`src/rtl/sha256_pkg.sv`:
```
// Shared SHA-256 readout definitions: digest geometry, reader state
// encoding and the byte-reversal helper used for little-endian consumers.
package sha256_pkg;

  localparam int unsigned DIGEST_WORDS = 8;
  localparam int unsigned WORD_W       = 32;
  localparam int unsigned ADDR_W       = 6;

  // Reader FSM encoding, kept as plain 2-bit constants for compatibility
  // with the legacy netlists that probe the state register.
  typedef logic [1:0] rdr_state_t;

  localparam rdr_state_t ST_IDLE    = 2'd0;
  localparam rdr_state_t ST_CAPTURE = 2'd1;
  localparam rdr_state_t ST_SEND    = 2'd2;
  localparam rdr_state_t ST_DONE    = 2'd3;

  // Reverse the byte order of one 32-bit digest word.
  function automatic logic [31:0] byte_swap32(input logic [31:0] w);
    return {w[7:0], w[15:8], w[23:16], w[31:24]};
  endfunction

endpackage

```
`src/rtl/sha256_digest_reader_if.sv`:
```
// Valid/ready stream carrying digest words out of the reader.
// master: the reader (drives data, valid, last); slave: the KDF consumer.
interface sha256_digest_reader_if #(
  parameter int unsigned WORD_W = 32
) ();

  logic [WORD_W-1:0] dout;
  logic              dout_valid;
  logic              dout_ready;
  logic              dout_last;

  modport master (
    output dout,
    output dout_valid,
    output dout_last,
    input  dout_ready
  );

  modport slave (
    input  dout,
    input  dout_valid,
    input  dout_last,
    output dout_ready
  );

endinterface

```
`src/rtl/sha256_digest_reader.sv`:
```
// SHA-256 digest reader: after the address counter raises eoc, walks the
// counter through digest words 0..NUM_WORDS-1 with single-cycle rd strobes,
// registers each word from the core and presents it on a valid/ready stream.
// Optional build macro: DIGEST_BYTESWAP_EN -- captured words are
// byte-reversed for little-endian consumers (requires WORD_W == 32).
module sha256_digest_reader #(
  parameter int unsigned WORD_W    = sha256_pkg::WORD_W,
  parameter int unsigned NUM_WORDS = sha256_pkg::DIGEST_WORDS,
  parameter int unsigned IDX_W     = 3
) (
  input  logic                          clk,
  input  logic                          rst_n,
  input  logic                          eoc,
  input  logic [sha256_pkg::ADDR_W-1:0] addr,
  input  logic [WORD_W-1:0]             digest_word,
  output logic                          rd,
  sha256_digest_reader_if.master        stream,
  output logic                          done,
  output logic                          idx_err
);

  import sha256_pkg::*;

  localparam logic [IDX_W-1:0] LAST_IDX = IDX_W'(NUM_WORDS - 1);

  rdr_state_t        state;
  logic [IDX_W-1:0]  idx;
  logic [WORD_W-1:0] dout_q;
  logic              dout_valid_q;
  logic              dout_last_q;
  logic              done_q;
  logic              idx_err_q;
  logic [WORD_W-1:0] cap_word;
  logic              at_last;
  logic              unused_addr_hi;

  // Only the low index bits of the counter address are compared.
  assign unused_addr_hi = ^addr[ADDR_W-1:IDX_W];

  assign at_last = (idx == LAST_IDX);

`ifdef DIGEST_BYTESWAP_EN
  assign cap_word = byte_swap32(digest_word);
`else
  assign cap_word = digest_word;
`endif

  // Advance strobe: only when a non-final word is accepted while eoc still
  // holds, so the counter steps on the same edge the FSM returns to CAPTURE.
  always_comb begin
    rd = 1'b0;
    if (state == ST_SEND && eoc && stream.dout_ready && !at_last) begin
      rd = 1'b1;
    end
  end

  // Readout FSM, capture register and sticky index check.
  always_ff @(posedge clk or negedge rst_n) begin
    if (!rst_n) begin
      state        <= ST_IDLE;
      idx          <= '0;
      dout_q       <= '0;
      dout_valid_q <= 1'b0;
      dout_last_q  <= 1'b0;
      done_q       <= 1'b0;
      idx_err_q    <= 1'b0;
    end else begin
      done_q <= 1'b0;
      case (state)
        ST_IDLE: begin
          if (eoc) begin
            state <= ST_CAPTURE;
          end
        end

        ST_CAPTURE: begin
          if (!eoc) begin
            // Counter restarted early: drop the readout without a done pulse.
            state        <= ST_IDLE;
            idx          <= '0;
            dout_valid_q <= 1'b0;
            dout_last_q  <= 1'b0;
          end else begin
            dout_q       <= cap_word;
            dout_valid_q <= 1'b1;
            dout_last_q  <= at_last;
            if (addr[IDX_W-1:0] != idx) begin
              idx_err_q <= 1'b1;
            end
            state <= ST_SEND;
          end
        end

        ST_SEND: begin
          if (!eoc) begin
            state        <= ST_IDLE;
            idx          <= '0;
            dout_valid_q <= 1'b0;
            dout_last_q  <= 1'b0;
          end else if (stream.dout_ready) begin
            dout_valid_q <= 1'b0;
            if (at_last) begin
              // Counter is left parked on the final word; no rd here.
              dout_last_q <= 1'b0;
              done_q      <= 1'b1;
              idx         <= '0;
              state       <= ST_DONE;
            end else begin
              idx   <= idx + 1'b1;
              state <= ST_CAPTURE;
            end
          end
        end

        ST_DONE: begin
          // Hold until the counter is restarted so a stale digest is never
          // read twice.
          if (!eoc) begin
            state <= ST_IDLE;
          end
        end

        default: begin
          state <= ST_IDLE;
        end
      endcase
    end
  end

  assign stream.dout       = dout_q;
  assign stream.dout_valid = dout_valid_q;
  assign stream.dout_last  = dout_last_q;
  assign done              = done_q;
  assign idx_err           = idx_err_q;

endmodule

```
`src/flat_wrapper.sv`:
```
// flat-port wrapper written by rule: the top's interface ports become plain ports
module sha256_digest_reader_flat import sha256_pkg::*;
#(
  parameter int unsigned WORD_W    = sha256_pkg::WORD_W,
  parameter int unsigned NUM_WORDS = sha256_pkg::DIGEST_WORDS,
  parameter int unsigned IDX_W     = 3
)
  (clk, rst_n, eoc, addr, digest_word, rd, done, idx_err, stream_dout, stream_dout_valid, stream_dout_last, stream_dout_ready);
  sha256_digest_reader_if #(.WORD_W(WORD_W)) stream_i ();
  input  logic clk;
  input  logic rst_n;
  input  logic eoc;
  input  logic [sha256_pkg::ADDR_W-1:0] addr;
  input  logic [WORD_W-1:0] digest_word;
  output logic rd;
  output logic done;
  output logic idx_err;
  output wire logic [$bits(stream_i.dout)-1:0] stream_dout;
  output wire logic [$bits(stream_i.dout_valid)-1:0] stream_dout_valid;
  output wire logic [$bits(stream_i.dout_last)-1:0] stream_dout_last;
  input wire logic [$bits(stream_i.dout_ready)-1:0] stream_dout_ready;
  assign stream_dout = stream_i.dout;
  assign stream_dout_valid = stream_i.dout_valid;
  assign stream_dout_last = stream_i.dout_last;
  assign stream_i.dout_ready = stream_dout_ready;
  sha256_digest_reader #(.WORD_W(WORD_W), .NUM_WORDS(NUM_WORDS), .IDX_W(IDX_W)) u_core (.clk(clk), .rst_n(rst_n), .eoc(eoc), .addr(addr), .digest_word(digest_word), .rd(rd), .stream(stream_i), .done(done), .idx_err(idx_err));
endmodule
```
`config.mk`:
```
export PLATFORM = ihp-sg13g2
export DESIGN_NAME = sha256_digest_reader_flat
export DESIGN_NICKNAME = d
export VERILOG_FILES = /design/src/rtl/sha256_pkg.sv /design/src/rtl/sha256_digest_reader_if.sv /design/src/rtl/sha256_digest_reader.sv /design/src/flat_wrapper.sv
export SDC_FILE = /design/constraint.sdc
export NUM_CORES = 1
export LEC_CHECK = 0
export ABC_CLOCK_PERIOD_IN_PS = 1800
export BUFFER_PORTS_ARGS = -buffer_cell sg13g2_buf_2
export CAP_MARGIN = 10
export CORE_AREA = 20 20 85 135
export DETAILED_ROUTE_END_ITERATION = 6
export DIE_AREA = 0 0 105 155
export PLACE_DENSITY_LB_ADDON = 0.3
export SLEW_MARGIN = 20
export SYNTH_ARGS = -nofsm -noshare
export SYNTH_HDL_FRONTEND = slang
export SYNTH_SLANG_ARGS = --single-unit
```
`constraint.sdc`:
```
create_clock -name clk -period 1.8 [get_ports clk]
set_input_delay 0.36 -clock clk [delete_from_list [all_inputs] [get_ports clk]]
set_output_delay 0.36 -clock clk [all_outputs]
set_load 0.03 [all_outputs]
```
### Word level (Yosys, flattened, before mapping)

Cells that the tools add are included.

| operators by class | value |
|---|---|
| order comparisons | 0 |
| div/mod/pow operators | 0 |
| reductions and logical operators | 12 |
| shifts and indexed selects | 0 |
| $mul | 0 |
| eq/ne operators | 10 |
| bitwise operators | 0 |
| muxes and demuxes | 26 |
| $add $sub $neg | 1 |

Operator list:

| kind | number |
|---|---|
| two-way mux 1 bit | 12 |
| two-way mux 2 bit | 6 |
| two-way mux 3 bit | 4 |
| AND reduction 3 bit | 4 |
| one-hot mux 2 bit (4 select lines) | 1 |
| inequality test 2 bit, second input constant | 3 |
| one-hot mux 3 bit (2 select lines) | 1 |
| == test 2 bit, second input constant | 2 |
| one-hot mux 1 bit (2 select lines) | 2 |
| AND reduction 2 bit | 2 |
| adder 3 x 1 -> 3 bit, second input constant | 1 |
| == test 3 bit, second input constant | 1 |
| logical AND 1 bit | 3 |
| inequality test 3 x 2 -> 1 bit, second input constant | 1 |
| inequality test 3 bit | 1 |
| inequality test 3 bit, second input constant | 1 |
| == test 2 x 1 -> 1 bit, second input constant | 1 |
| logical NOT 2 bit | 1 |
| nonzero test 2 bit | 1 |
| logical NOT 1 bit | 1 |

| storage, ports and cells | value |
|---|---|
| bits in latches | 0 |
| memories | 0 |
| output and inout port bits | 37 |
| ROM bits | 0 |
| register bits after elaboration | 41 |
| bits in writable memories | 0 |

### Logic depth before layout (Yosys ltp)

Gate-level depths: netlist of run 1.

| logic depth | value |
|---|---|
| depth after elaboration | 5 |
| depth in mapped cells | 5 |

### Least setup slack after synthesis of run 1

No wires, ideal clock.

| path | value |
|---|---|
| path type | input to output |
| start | input eoc |
| end | output rd |
| arrival time | 757 ps |
| required time | 1440 ps |
| slack | 683 ps |
| cell stages on the path | 3 |
| path buffers | 1 |
| path through | buf_4 > nand3_1 > nor2b_1 |

| between the ends | value |
|---|---|
| cells in the longest elaborated chain, start to end | 4 |

Ends and longest elaborated chain:

| what | line | source |
|---|---|---|
| start: declaration | flat_wrapper.sv:12 | `input logic eoc;` |
| logical AND 1 bit (3 in a row) | sha256_digest_reader.sv:52 | `if (state == ST_SEND && eoc && stream.dout_ready && !at_last) begin` |
| two-way mux 1 bit | sha256_digest_reader.sv:52 |  |
| end: declaration | flat_wrapper.sv:15 | `output logic rd;` |

No other way between the ends.

### Worst setup path in the final report of run 1

| path | value |
|---|---|
| start | register u_core.state[1] |
| end | output rd |

| between the ends | value |
|---|---|
| cells in the longest elaborated chain, start to end | 5 |

Ends and longest elaborated chain:

| what | line | source |
|---|---|---|
| start: declaration | sha256_digest_reader.sv:26 | `rdr_state_t state;` |
| start signal: assignment | sha256_digest_reader.sv:60 | `state <= ST_IDLE;` |
| start signal: assignment | sha256_digest_reader.sv:72 | `state <= ST_CAPTURE;` |
| start signal: assignment | sha256_digest_reader.sv:79 | `state <= ST_IDLE;` |
| == test 2 bit | sha256_digest_reader.sv:52 |  |
| logical AND 1 bit (3 in a row) | sha256_digest_reader.sv:52 |  |
| two-way mux 1 bit | sha256_digest_reader.sv:52 |  |

No other way between the ends.

==> run summary, run 1 <==
insertion delay of the later-clocked pin in the worst-skew pair - 0.23 ns
Synth top cells by count - dfrbpq_1 (41), mux2_1 (32), o21ai_1 (9)
Net Count, Synth - 170
clock sink count - 41
Total Nets Final - 263
Final GP Congestion - 0.5584
count of input and output buffers - 75
portion of the post-synthesis area used by sequential elements - 63.92%
Final min period - 1.447 ns
overall power of the completed layout - 2.585 mW
Post-CTS Setup Repair Bufs - 0
Worst Setup Slack post-DPL - 0.5390 ns
layout filler cell count - 378
number of antenna violations at the first check in global routing - 0
Std-Cell Core Area - 7103 sq um
Post-Layout Cell Count - 226
combinational family with the most area after synthesis - multiplexers
synth top area cells - dfrbpq_1 (64%), mux2_1 (18%), o21ai_1 (2.6%), buf_8 (2.3%), a21oi_1 (1.4%)
normalized max-slew margin - 91.06%
total number of vias - 1250
biggest cell delay along the critical path - 0.26 ns
post-synth design cell area - 3143 sq um
DR iter-0 viols - 106
buffering stage count on the worst path with inverters included - 2
clock tree buffer depth - 2
Reg area - 2009 sq um
post-route antenna net violation count - 0
half-perimeter wire length after placement - 5491 um
final setup TNS - 0 ns
max-slew violation count - 0
Tapcells - 0
global-route wire length before repair - 9878 um
Die X - 105 um
pin count of the biggest net entering global routing - 9
fraction of synthesized cell area in xor and xnor cells - 1.386%
Inserted Clock Buffers - 9
number of standard-cell rows in the floorplan - 29
total setup violations reported at the end of the flow - 0
Remaining DRCs - 0
result of the run - finished clean
wire length per cell after detailed routing - 29.56 um
family with the most delay on the worst path - simple AND/OR/NAND/NOR gates
Critical Path Fanout Max - 6
element type at the critical path end - primary output
actual transition at the worst max-transition pin - 0.2242 ns
end-of-flow core utilization - 56.12%
worst-case clock skew - 0.005071 ns
Net Sw Power - 631.0 uW
power density over cell area - 648.5 nW/um^2
overall die height - 155 um
total of warnings raised by yosys - 1
leading cell type by number of instances after synthesis - dfrbpq_1
Worst-path clk slew - 0.04 ns
area fraction in and, or, nand and nor cells after synthesis - 7.333%
clock tree root buffer cell - buf_4
DRT Pass-1 Iters - 4
Max stage delay cell, worst path - dfrbpq_1
hold_buf cts - 0
Hold Crit Class - flip-flop to flip-flop
RSZ-0062 raised after global routing - false
die outline area - 16280 sq um
final hold violation count - 0
global-route congestion overflow total - 0
number of storage elements in the synthesis netlist - 41
Area after DPL - 3818 sq um
proportion of netlist area held by the largest area contributor - 63.92%
part of the cycle the worst path needs - 80.39%
total instance count after detailed placement - 210
Max Clock Freq - 0.6911 GHz
switching part of the total - 24.41%
maximum vdd ir drop - 4.423 mV
synthesized area per cell - 24.55 sq um
number of antenna repair diodes - 0
required time at the endpoint of the critical path - 1.44 ns
Cells after Synth - 128
max-fanout violation count - 0
part of the power in registers - 61.4%
TritonCTS clock tree - done
Arr. time, crit path - 1.09 ns
Final Cell Area - 3986 sq um
Internal Dissipation - 1.954 mW
number of levels the H-tree was split into - 3
crit-path cells - inv_1, nor2_1, nand3_1, nor2b_1, buf_2
Top Ports - 79
final worst slack - 0.3531 ns
area growth from synthesis to final layout - 26.85%
number of distinct standard cells referenced by the synthesized netlist - 22
drt total wl - 6681 um
overall fraction of global-route tracks in use - 6.051%
# Max-Cap Violations - 0
Worst Path Class, Setup - flip-flop to primary output
fraction of the mapped netlist area in compound gates - 5.194%
area used by multi-input combinational logic - 1018 sq um
dominant cell type by area after synthesis - dfrbpq_1
post-cts repair resize count - 0
element type at the critical path start - flip-flop
via density per instance - 5.531
power share of the combinational group - 22.8%
vias in the first global route - 1337
main flop type after synthesis - dfrbpq_1
Clk network pwr share - 15.8%
initial standard-cell utilization of the core - 44.24%
fraction of layout instances using a drive strength above 1 - 38.50%
worst hold slack - 0.2890 ns
leakage power - 222.1 nW
share of synthesized area spent on multiplexers - 18.48%
==> final cells by class <==
type,count,area share (%)
inverters,4,0.5462
clock buffers,9,3.277
multi-input cells,78,25.53
flip-flops and latches,41,50.39
repair buffers,87,19.30
clock inverters,7,0.9558
==> routing by layer <==
layer | vias up | GRT usage, % | wire length [um]
Metal1 | 674 | - | -
Metal2 | 555 | 17.50 | 3919
Metal3 | 21 | 7.936 | 2614
Metal4 | 0 | 0 | 147
Metal5 | - | 0 | 0
==> sequential cells by signal, indices dropped and copies added, names as in the netlist <==
| register | flops |
|---|---|
| u_core.stream.dout_last | 1 |
| u_core.idx | 3 |
| u_core.done | 1 |
| u_core.state | 2 |
| u_core.idx_err | 1 |
| u_core.stream.dout | 32 |
| u_core.stream.dout_valid | 1 |
==> cell usage in the layout, fill, tap and decap left out <==
master    Yosys  layout
nand2_1       2       2
buf_1         0      11
nand2b_1      1       1
a21oi_1       5       5
nor2b_1       5       5
xor2_1        3       3
nor3_1        1       1
o21ai_1       9       9
inv_1         4      11
or2_1         1       1
buf_2         1      76
nor2b_2       1       1
nand3b_1      1       1
buf_4         1       9
dfrbpq_1     41      41
mux2_1       32      32
a22oi_1       2       2
nand2_2       1       1
nand3_1       4       4
a221oi_1      1       1
nor2_1        6       6
and2_1        3       3
==> final timing paths <==
path	from	to	slack, ns	cells past startpoint
worst max-delay path	u_core.state[1]$_DFFE_PN0P_	rd	0.35	5
worst min-delay path	u_core.idx_err$_DFFE_PN0P_	u_core.idx_err$_DFFE_PN0P_	0.29	2
worst max register to register	u_core.state[0]$_DFFE_PN0P_	u_core.stream.dout[16]$_DFFE_PN0P_	0.59	5
worst min register to register	u_core.idx_err$_DFFE_PN0P_	u_core.idx_err$_DFFE_PN0P_	0.29	2
max in group asynchronous	rst_n	u_core.stream.dout[20]$_DFFE_PN0P_	0.97	3
min in group asynchronous	rst_n	u_core.state[0]$_DFFE_PN0P_	0.36	1
==> kinds of logic after synthesis <==
group	after synthesis
DFF	41
muxes	32
and+or+nand+nor	26
AOI/OAI and AO/OA	17
buffers and inverters	9
xor gates and xnor gates	3
==> tightest hold or removal path: cells and delay by family, from the launching register on <==
| family | cells | cell delay (ns) |
|---|---|---|
| buf+inv | 1 | 0.04 |
| compound gates | 1 | 0.04 |
| flops | 1 | 0.18 |
==> power by group through the flow <==
stage	sequential [mW]	combinational [mW]	clock (mW)
final	1.59	0.591	0.407
after global routing	1.61	0.627	0.449
after detailed placement	1.60	0.597	0
after global placement	1.59	0.589	0
after floorplan	1.78	0.170	0
after CTS	1.59	0.600	0.417
(Power assumes the default switching activity.)
==> run 2, diff against run 1 <==
- ABC_AREA: unset -> 1
- ABC_CLOCK_PERIOD_IN_PS: 1800 -> 1500
- CORE_AREA: 20 20 85 135 -> 20 20 85 136
- DIE_AREA: 0 0 105 155 -> 0 0 105 156
- clock period: 1.8 -> 1.5 ns (I/O delays scaled with it)
==> run 2 against run 1 <==
Effect of this change: clock skew decreased by 0.0013 ns; first-iteration DRC count decreased by 58%; critical path type unchanged; critical path depth increased by 1; clock power increased by 19%; synthesized cell count increased by 1.6%; utilization increased by 1.0 points; register-to-register slack got worse by 0.22 ns; combinational power increased by 19%; via count decreased by 4.2%; global-route usage decreased by 0.33 points; sequential power increased by 17%; setup slack got worse by 0.077 ns.
==> run summary, run 2 <==
synthesized area per cell - 24.42 sq um (-0.52%)
Die X - 105 um (unchanged)
source of the worst register-to-register timing path - u_core.state[1]$_DFFE_PN0P_
Metal2 layer wirelength in the final routing - 3745 um (-4.4%)
fraction of synthesized cell area in xor and xnor cells - 1.829% (+0.44 points)
number of cells on the critical path - 6 (+1)
leading cell type by number of instances after synthesis - dfrbpq_1
portion of the post-synthesis area used by sequential elements - 63.26% (-0.66 points)
Final GP Congestion - 0.5412 (-3.1%)
main flop type after synthesis - dfrbpq_1
fraction of the mapped netlist area in compound gates - 1.429% (-3.8 points)
max-fanout violation count - 0 (unchanged)
Std-Cell Core Area - 7103 sq um (unchanged)
worst hold slack - 0.2617 ns (-0.02733 ns)
final worst slack - 0.2758 ns (-0.07727 ns)
end of the worst register-to-register path - u_core.stream.dout[31]$_DFFE_PN0P_
Hold Crit Start - digest_word[12]
actual transition at the worst max-transition pin - 0.2187 ns (-0.005485 ns)
number of antenna violations at the first check in global routing - 0 (unchanged)
number of levels the H-tree was split into - 3 (unchanged)
initial standard-cell utilization of the core - 44.70% (+0.46 points)
maximum vdd ir drop - 3.264 mV (-26%)
area fraction in and, or, nand and nor cells after synthesis - 9.486% (+2.2 points)
final hold violation count - 0 (unchanged)
Hold EP - u_core.stream.dout[12]$_DFFE_PN0P_
count of input and output buffers - 75 (unchanged)
Final Cell Area - 4057 sq um (+1.8%)
max-slew violation count - 0 (unchanged)
commonest cells after routing, fill and taps aside - buf_2 (76), dfrbpq_1 (41), mux2_2 (24)
Max stage delay cell, worst path - dfrbpq_1
Total Nets Final - 268 (+1.9%)
biggest cell delay along the critical path - 0.22 ns (-0.04 ns)
Worst Setup Slack post-DPL - 0.2628 ns (-0.2762 ns)
Most Frequent Cell on Critical Path - nand2_1
part of the cycle the worst path needs - 81.61%
FF-to-FF setup slack - 0.37 ns (-0.22 ns)
family with the most delay on the worst path - simple AND/OR/NAND/NOR gates
proportion of netlist area held by the largest area contributor - 63.26% (-0.66 points)
die outline area - 16380 sq um (+0.65%)
clock tree root buffer cell - buf_4
combinational family with the most area after synthesis - multiplexers
overall power of the completed layout - 3.055 mW (+18%)
Arr. time, crit path - 0.92 ns (-0.17 ns)
Critical Path Fanout Max - 4 (-2)
number of standard-cell rows in the floorplan - 29 (unchanged)
Inserted Clock Buffers - 9 (unchanged)
global-route congestion overflow total - 0 (unchanged)
total number of vias - 1198 (-4.2%)
global-route wire length before repair - 9504 um (-3.8%)
number of storage elements in the synthesis netlist - 41 (unchanged)
Remaining DRCs - 0 (unchanged)
layout filler cell count - 382 (+1.1%)
crit-path cells - inv_1, nand2_1, nor2b_1, nand2_1, nor2_1, buf_2
Final min period - 1.224 ns
DR iter-0 viols - 44 (-58%)
Synth top cells by count - dfrbpq_1 (41), mux2_2 (24), nand2_1 (20)
Worst-path clk slew - 0.05 ns (about the same)
Net Count, Synth - 172 (+1.2%)
element type at the critical path start - flip-flop
pin count of the biggest net entering global routing - 9 (unchanged)
drt total wl - 6508 um (-2.6%)
total setup violations reported at the end of the flow - 0 (unchanged)
final setup TNS - 0 ns (unchanged)
leading cell type in the layout, fill and taps excluded - buf_2
vias in the first global route - 1292 (-3.4%)
half-perimeter wire length after placement - 5291 um (-3.6%)
hold_buf cts - 0 (unchanged)
clock sink count - 41 (unchanged)
dominant cell type by area after synthesis - dfrbpq_1
buffering stage count on the worst path with inverters included - 2 (unchanged)
area growth from synthesis to final layout - 27.77%
normalized max-slew margin - 91.28% (+0.22 points)
insertion delay of the later-clocked pin in the worst-skew pair - 0.23 ns (about the same)
number of antenna repair diodes - 0 (unchanged)
end-of-flow core utilization - 57.11% (+1.0 points)
TritonCTS clock tree - done
sum of Metal4 wire segment lengths after detailed routing - 53 um (-64%)
total instance count after detailed placement - 215 (+2.4%)
overall die height - 156 um (+0.65%)
required time at the endpoint of the critical path - 1.20 ns (-0.24 ns)
Tapcells - 0 (unchanged)
Top Ports - 79 (unchanged)
Post-CTS Setup Repair Bufs - 0 (unchanged)
number of cells on the worst reg-to-reg path - 5 (unchanged)
post-route antenna net violation count - 0 (unchanged)
number of distinct standard cells referenced by the synthesized netlist - 17 (-23%)
Hold Crit Class - input pin to flip-flop
Largest register FFs - 32 (unchanged)
share of synthesized area spent on multiplexers - 19.66% (+1.2 points)
fraction of layout instances using a drive strength above 1 - 50.22% (+12 points)
RSZ-0062 raised after global routing - false
wire length per cell after detailed routing - 28.17 um (-4.7%)
power density over cell area - 753.0 nW/um^2 (+16%)
element type at the critical path end - primary output
post-cts repair resize count - 0 (unchanged)
post-synth design cell area - 3175 sq um (+1.0%)
Area after DPL - 3888 sq um (+1.9%)
Cells after Synth - 130 (+1.6%)
Cells on Worst Hold Path - 2 (unchanged)
Worst Path Class, Setup - flip-flop to primary output
Post-Layout Cell Count - 231 (+2.2%)
# Max-Cap Violations - 0 (unchanged)
leakage power - 215.5 nW (-3.0%)
via density per instance - 5.186 (-6.2%)
worst-case clock skew - 0.003747 ns (-0.001323 ns)
synth top area cells - dfrbpq_1 (63%), mux2_2 (15%), mux2_1 (4.6%), nand2_1 (4.6%), buf_8 (3.0%)
result of the run - finished clean
clock tree buffer depth - 2 (unchanged)
overall fraction of global-route tracks in use - 5.724% (-0.33 points)
Max Clock Freq - 0.8169 GHz
DRT Pass-1 Iters - 4 (unchanged)
total of warnings raised by yosys - 1 (unchanged)
routed wl Metal3 - 2709 um (+3.6%)
[run 2: power by group]
group	total [mW]	switching [mW]	internal [mW]
Sequential	1.86	0.0818	1.78
Clock	0.486	0.252	0.234
Combinational	0.706	0.383	0.324
Total	3.05	0.717	2.34
[run 2: area by class of cell]
| cell class | count | area [sq um] | area share, % |
|---|---|---|---|
| flip-flops and latches | 41 | 2009 | 49.51 |
| clock buffers | 9 | 130.6 | 3.220 |
| repair buffers | 89 | 807.4 | 19.90 |
| multi-input cells | 78 | 1029 | 25.36 |
| clock inverters | 7 | 38.10 | 0.9392 |
| inverters | 7 | 43.55 | 1.073 |
[run 2: kinds of logic after synthesis]
kind of cell / count (synthesis)
compound gates: 5
simple gates: 37
mux: 32
flops: 41
buf+inv: 11
xor+xnor: 4
[run 2: worst max path at each step]
stage	to	slack (ns)	from
2_1_floorplan	rd	0.53	eoc
3_3_place_gp	u_core.stream.dout[23]$_DFFE_PN0P_	0.30	eoc
3_5_place_dp	u_core.stream.dout[31]$_DFFE_PN0P_	0.26	eoc
4_1_cts	rd	0.27	u_core.idx[0]$_DFFE_PN0P_
5_1_grt	rd	0.19	u_core.idx[0]$_DFFE_PN0P_
6_report	rd	0.28	u_core.state[0]$_DFFE_PN0P_
[run 2: per-layer routing]
| layer | vias up | GRT usage [%] | share of wire [%] |
|---|---|---|---|
| Metal1 | 662 | - | - |
| Metal2 | 525 | 16.00 | 58 |
| Metal3 | 11 | 7.956 | 42 |
| Metal4 | 0 | 0 | 0.81 |
| Metal5 | - | 0 | 0 |
==> run 3, diff against run 2 <==
- ABC_CLOCK_PERIOD_IN_PS: 1500 -> 1150
- clock period: 1.5 -> 1.15 ns (I/O delays scaled with it)
==> run 3 against run 2 <==
Effect of this change: register-to-register slack lost 0.28 ns; clock power up 29%; first-iteration DRC count rose by 11%; combinational power grew 34%; flip-flop and latch count is the same; final cell count is 1.3% higher; largest cell class unchanged; die area is the same; sequential power increased by 31%; critical path type unchanged; utilization is 1.2 points higher; clock-buffer cell count stayed put; non-clock buffer count up 3; via count increased by 3.0%.
==> run summary, run 3 (synthesis gave the netlist of run 2 again) <==
DRT Pass-1 Iters - 4 (unchanged)
post-route antenna net violation count - 0 (unchanged)
Max Clock Freq - 0.9321 GHz
final hold violation count - 0 (unchanged)
Inserted Clock Buffers - 9 (unchanged)
actual transition at the worst max-transition pin - 0.2174 ns (-0.001277 ns)
DR iter-0 viols - 49 (+11%)
number of cells on the critical path - 4 (-2)
Top Ports - 79 (unchanged)
commonest cells after routing, fill and taps aside - buf_2 (78), dfrbpq_1 (38), mux2_2 (24)
drt total wl - 6476 um (-0.49%)
TritonCTS clock tree - done
die outline area - 16380 sq um (unchanged)
Worst Path Class, Setup - flip-flop to primary output
area used by multi-input combinational logic - 1040 sq um (+1.1%)
overall die height - 156 um (unchanged)
routed wl Metal3 - 2624 um (-3.1%)
element type at the critical path end - primary output
half-perimeter wire length after placement - 5349 um (+1.1%)
number of standard-cell rows in the floorplan - 29 (unchanged)
Remaining DRCs - 0 (unchanged)
part of the cycle the worst path needs - 93.29%
leading cell type in the layout, fill and taps excluded - buf_2
sum of Metal4 wire segment lengths after detailed routing - 81 um (+53%)
Critical Path Fanout Max - 5 (+1)
crit-path cells - nand3_1, nand2_2, nor2_1, buf_2
clock tree root buffer cell - buf_4
Cells on Worst Hold Path - 3 (+1)
Std-Cell Core Area - 7103 sq um (unchanged)
insertion delay of the later-clocked pin in the worst-skew pair - 0.22 ns (about the same)
required time at the endpoint of the critical path - 0.92 ns (-0.28 ns)
power density over cell area - 965.9 nW/um^2 (+28%)
normalized max-slew margin - 91.33% (about the same)
biggest cell delay along the critical path - 0.25 ns (+0.03 ns)
total number of vias - 1234 (+3.0%)
Arr. time, crit path - 0.84 ns (-0.08 ns)
max-fanout violation count - 0 (unchanged)
final setup TNS - 0 ns (unchanged)
Final GP Congestion - 0.5389 (-0.42%)
initial standard-cell utilization of the core - 44.70% (unchanged)
Total Nets Final - 271 (+1.1%)
RSZ-0062 raised after global routing - false
clock tree buffer depth - 2 (unchanged)
wire length per cell after detailed routing - 27.68 um (-1.8%)
number of antenna repair diodes - 0 (unchanged)
overall fraction of global-route tracks in use - 5.679% (-0.045 points)
Max stage delay cell, worst path - dfrbpq_1
hold_buf cts - 0 (unchanged)
number of cells on the worst reg-to-reg path - 5 (unchanged)
Die X - 105 um (unchanged)
count of input and output buffers - 75 (unchanged)
# Max-Cap Violations - 0 (unchanged)
Largest register FFs - 32 (unchanged)
family with the most delay on the worst path - simple AND/OR/NAND/NOR gates
number of antenna violations at the first check in global routing - 0 (unchanged)
fraction of layout instances using a drive strength above 1 - 53.85% (+3.6 points)
worst hold slack - 0.1954 ns (-0.06623 ns)
worst-case clock skew - 0.003496 ns (-0.0002516 ns)
layout filler cell count - 378 (-1.0%)
Metal2 layer wirelength in the final routing - 3770 um (+0.67%)
Worst-path clk slew - 0.04 ns (about the same)
number of levels the H-tree was split into - 3 (unchanged)
total setup violations reported at the end of the flow - 0 (unchanged)
global-route wire length before repair - 9489 um (-0.16%)
Hold Crit Class - input pin to flip-flop
area growth from synthesis to final layout - 30.40%
via density per instance - 5.274 (+1.7%)
Reg area - 2014 sq um (+0.27%)
pin count of the biggest net entering global routing - 9 (unchanged)
result of the run - finished clean
leakage power - 214.9 nW (-0.27%)
vias in the first global route - 1339 (+3.6%)
buffering stage count on the worst path with inverters included - 1 (-1)
global-route congestion overflow total - 0 (unchanged)
max-slew violation count - 0 (unchanged)
clock sink count - 41 (unchanged)
element type at the critical path start - flip-flop
Tapcells - 0 (unchanged)
Final min period - 1.073 ns
maximum vdd ir drop - 6.592 mV (+100%)
-- run 3: layer usage --
metal / vias to the layer above / part of all wire (%) / global-route usage (%)
Metal5: - / 0 / 0
Metal2: 547 / 58 / 15.67
Metal4: 0 / 1.3 / 0
Metal3: 16 / 41 / 8.046
Metal1: 671 / - / -
-- run 3: timing repair --
action / CTS / global route
setup buffers: 1 / 1
pin swaps: 1 / 0
resized for setup: 0 / 6
endpoints found under the setup margin: 1 / 3
-- run 3: cell type report --
type                       count  share of cell area (%)
clock buffer                   9                   3.155
clock inverter                 7                  0.9202
inverter                       7                   1.052
multi-input combinational     78                   25.11
sequential                    41                   48.64
timing repair buffer          92                   21.12
-- run 3: path summary, 6_finish.rpt --
kind / start / end / slack, ns
setup / recovery: u_core.idx[1]$_DFFE_PN0P_ / rd / 0.08
hold / removal: eoc / u_core.state[0]$_DFFE_PN0P_ / 0.20
setup reg to reg: u_core.state[1]$_DFFE_PN0P_ / u_core.stream.dout[15]$_DFFE_PN0P_ / 0.09
hold reg to reg: u_core.idx_err$_DFFE_PN0P_ / u_core.idx_err$_DFFE_PN0P_ / 0.30
max in group asynchronous: rst_n / u_core.stream.dout[4]$_DFFE_PN0P_ / 0.55
min in group asynchronous: rst_n / u_core.state[1]$_DFFE_PN0P_ / 0.25
-- run 3: worst min-delay path, cell delays in order --
cell	delay [ns]
buf_2	0.08
nand2_1	0.05
a21oi_1	0.03
-- run 3: metrics by stage --
stage | setup slack, ns | total power, mW | area [sq um] | utilization (%) | cells
floorplan | 0.2922 | 3.012 | 3175 | - | 130
global placement | 0.09133 | 3.377 | 3941 | 55.48 | 216
detailed placement | 0.03308 | 3.408 | 3941 | 55.48 | 216
CTS | 0.001828 | 4.038 | 4117 | 57.96 | 233
global route | 0.0008476 | 4.149 | 4140 | 58.29 | 234
finish | 0.07719 | 3.999 | 4140 | 58.29 | 234
-- run 3: report_power, final --
group | internal, mW | switching (mW)
clock network | 0.305 | 0.319
logic | 0.435 | 0.507
registers | 2.33 | 0.106
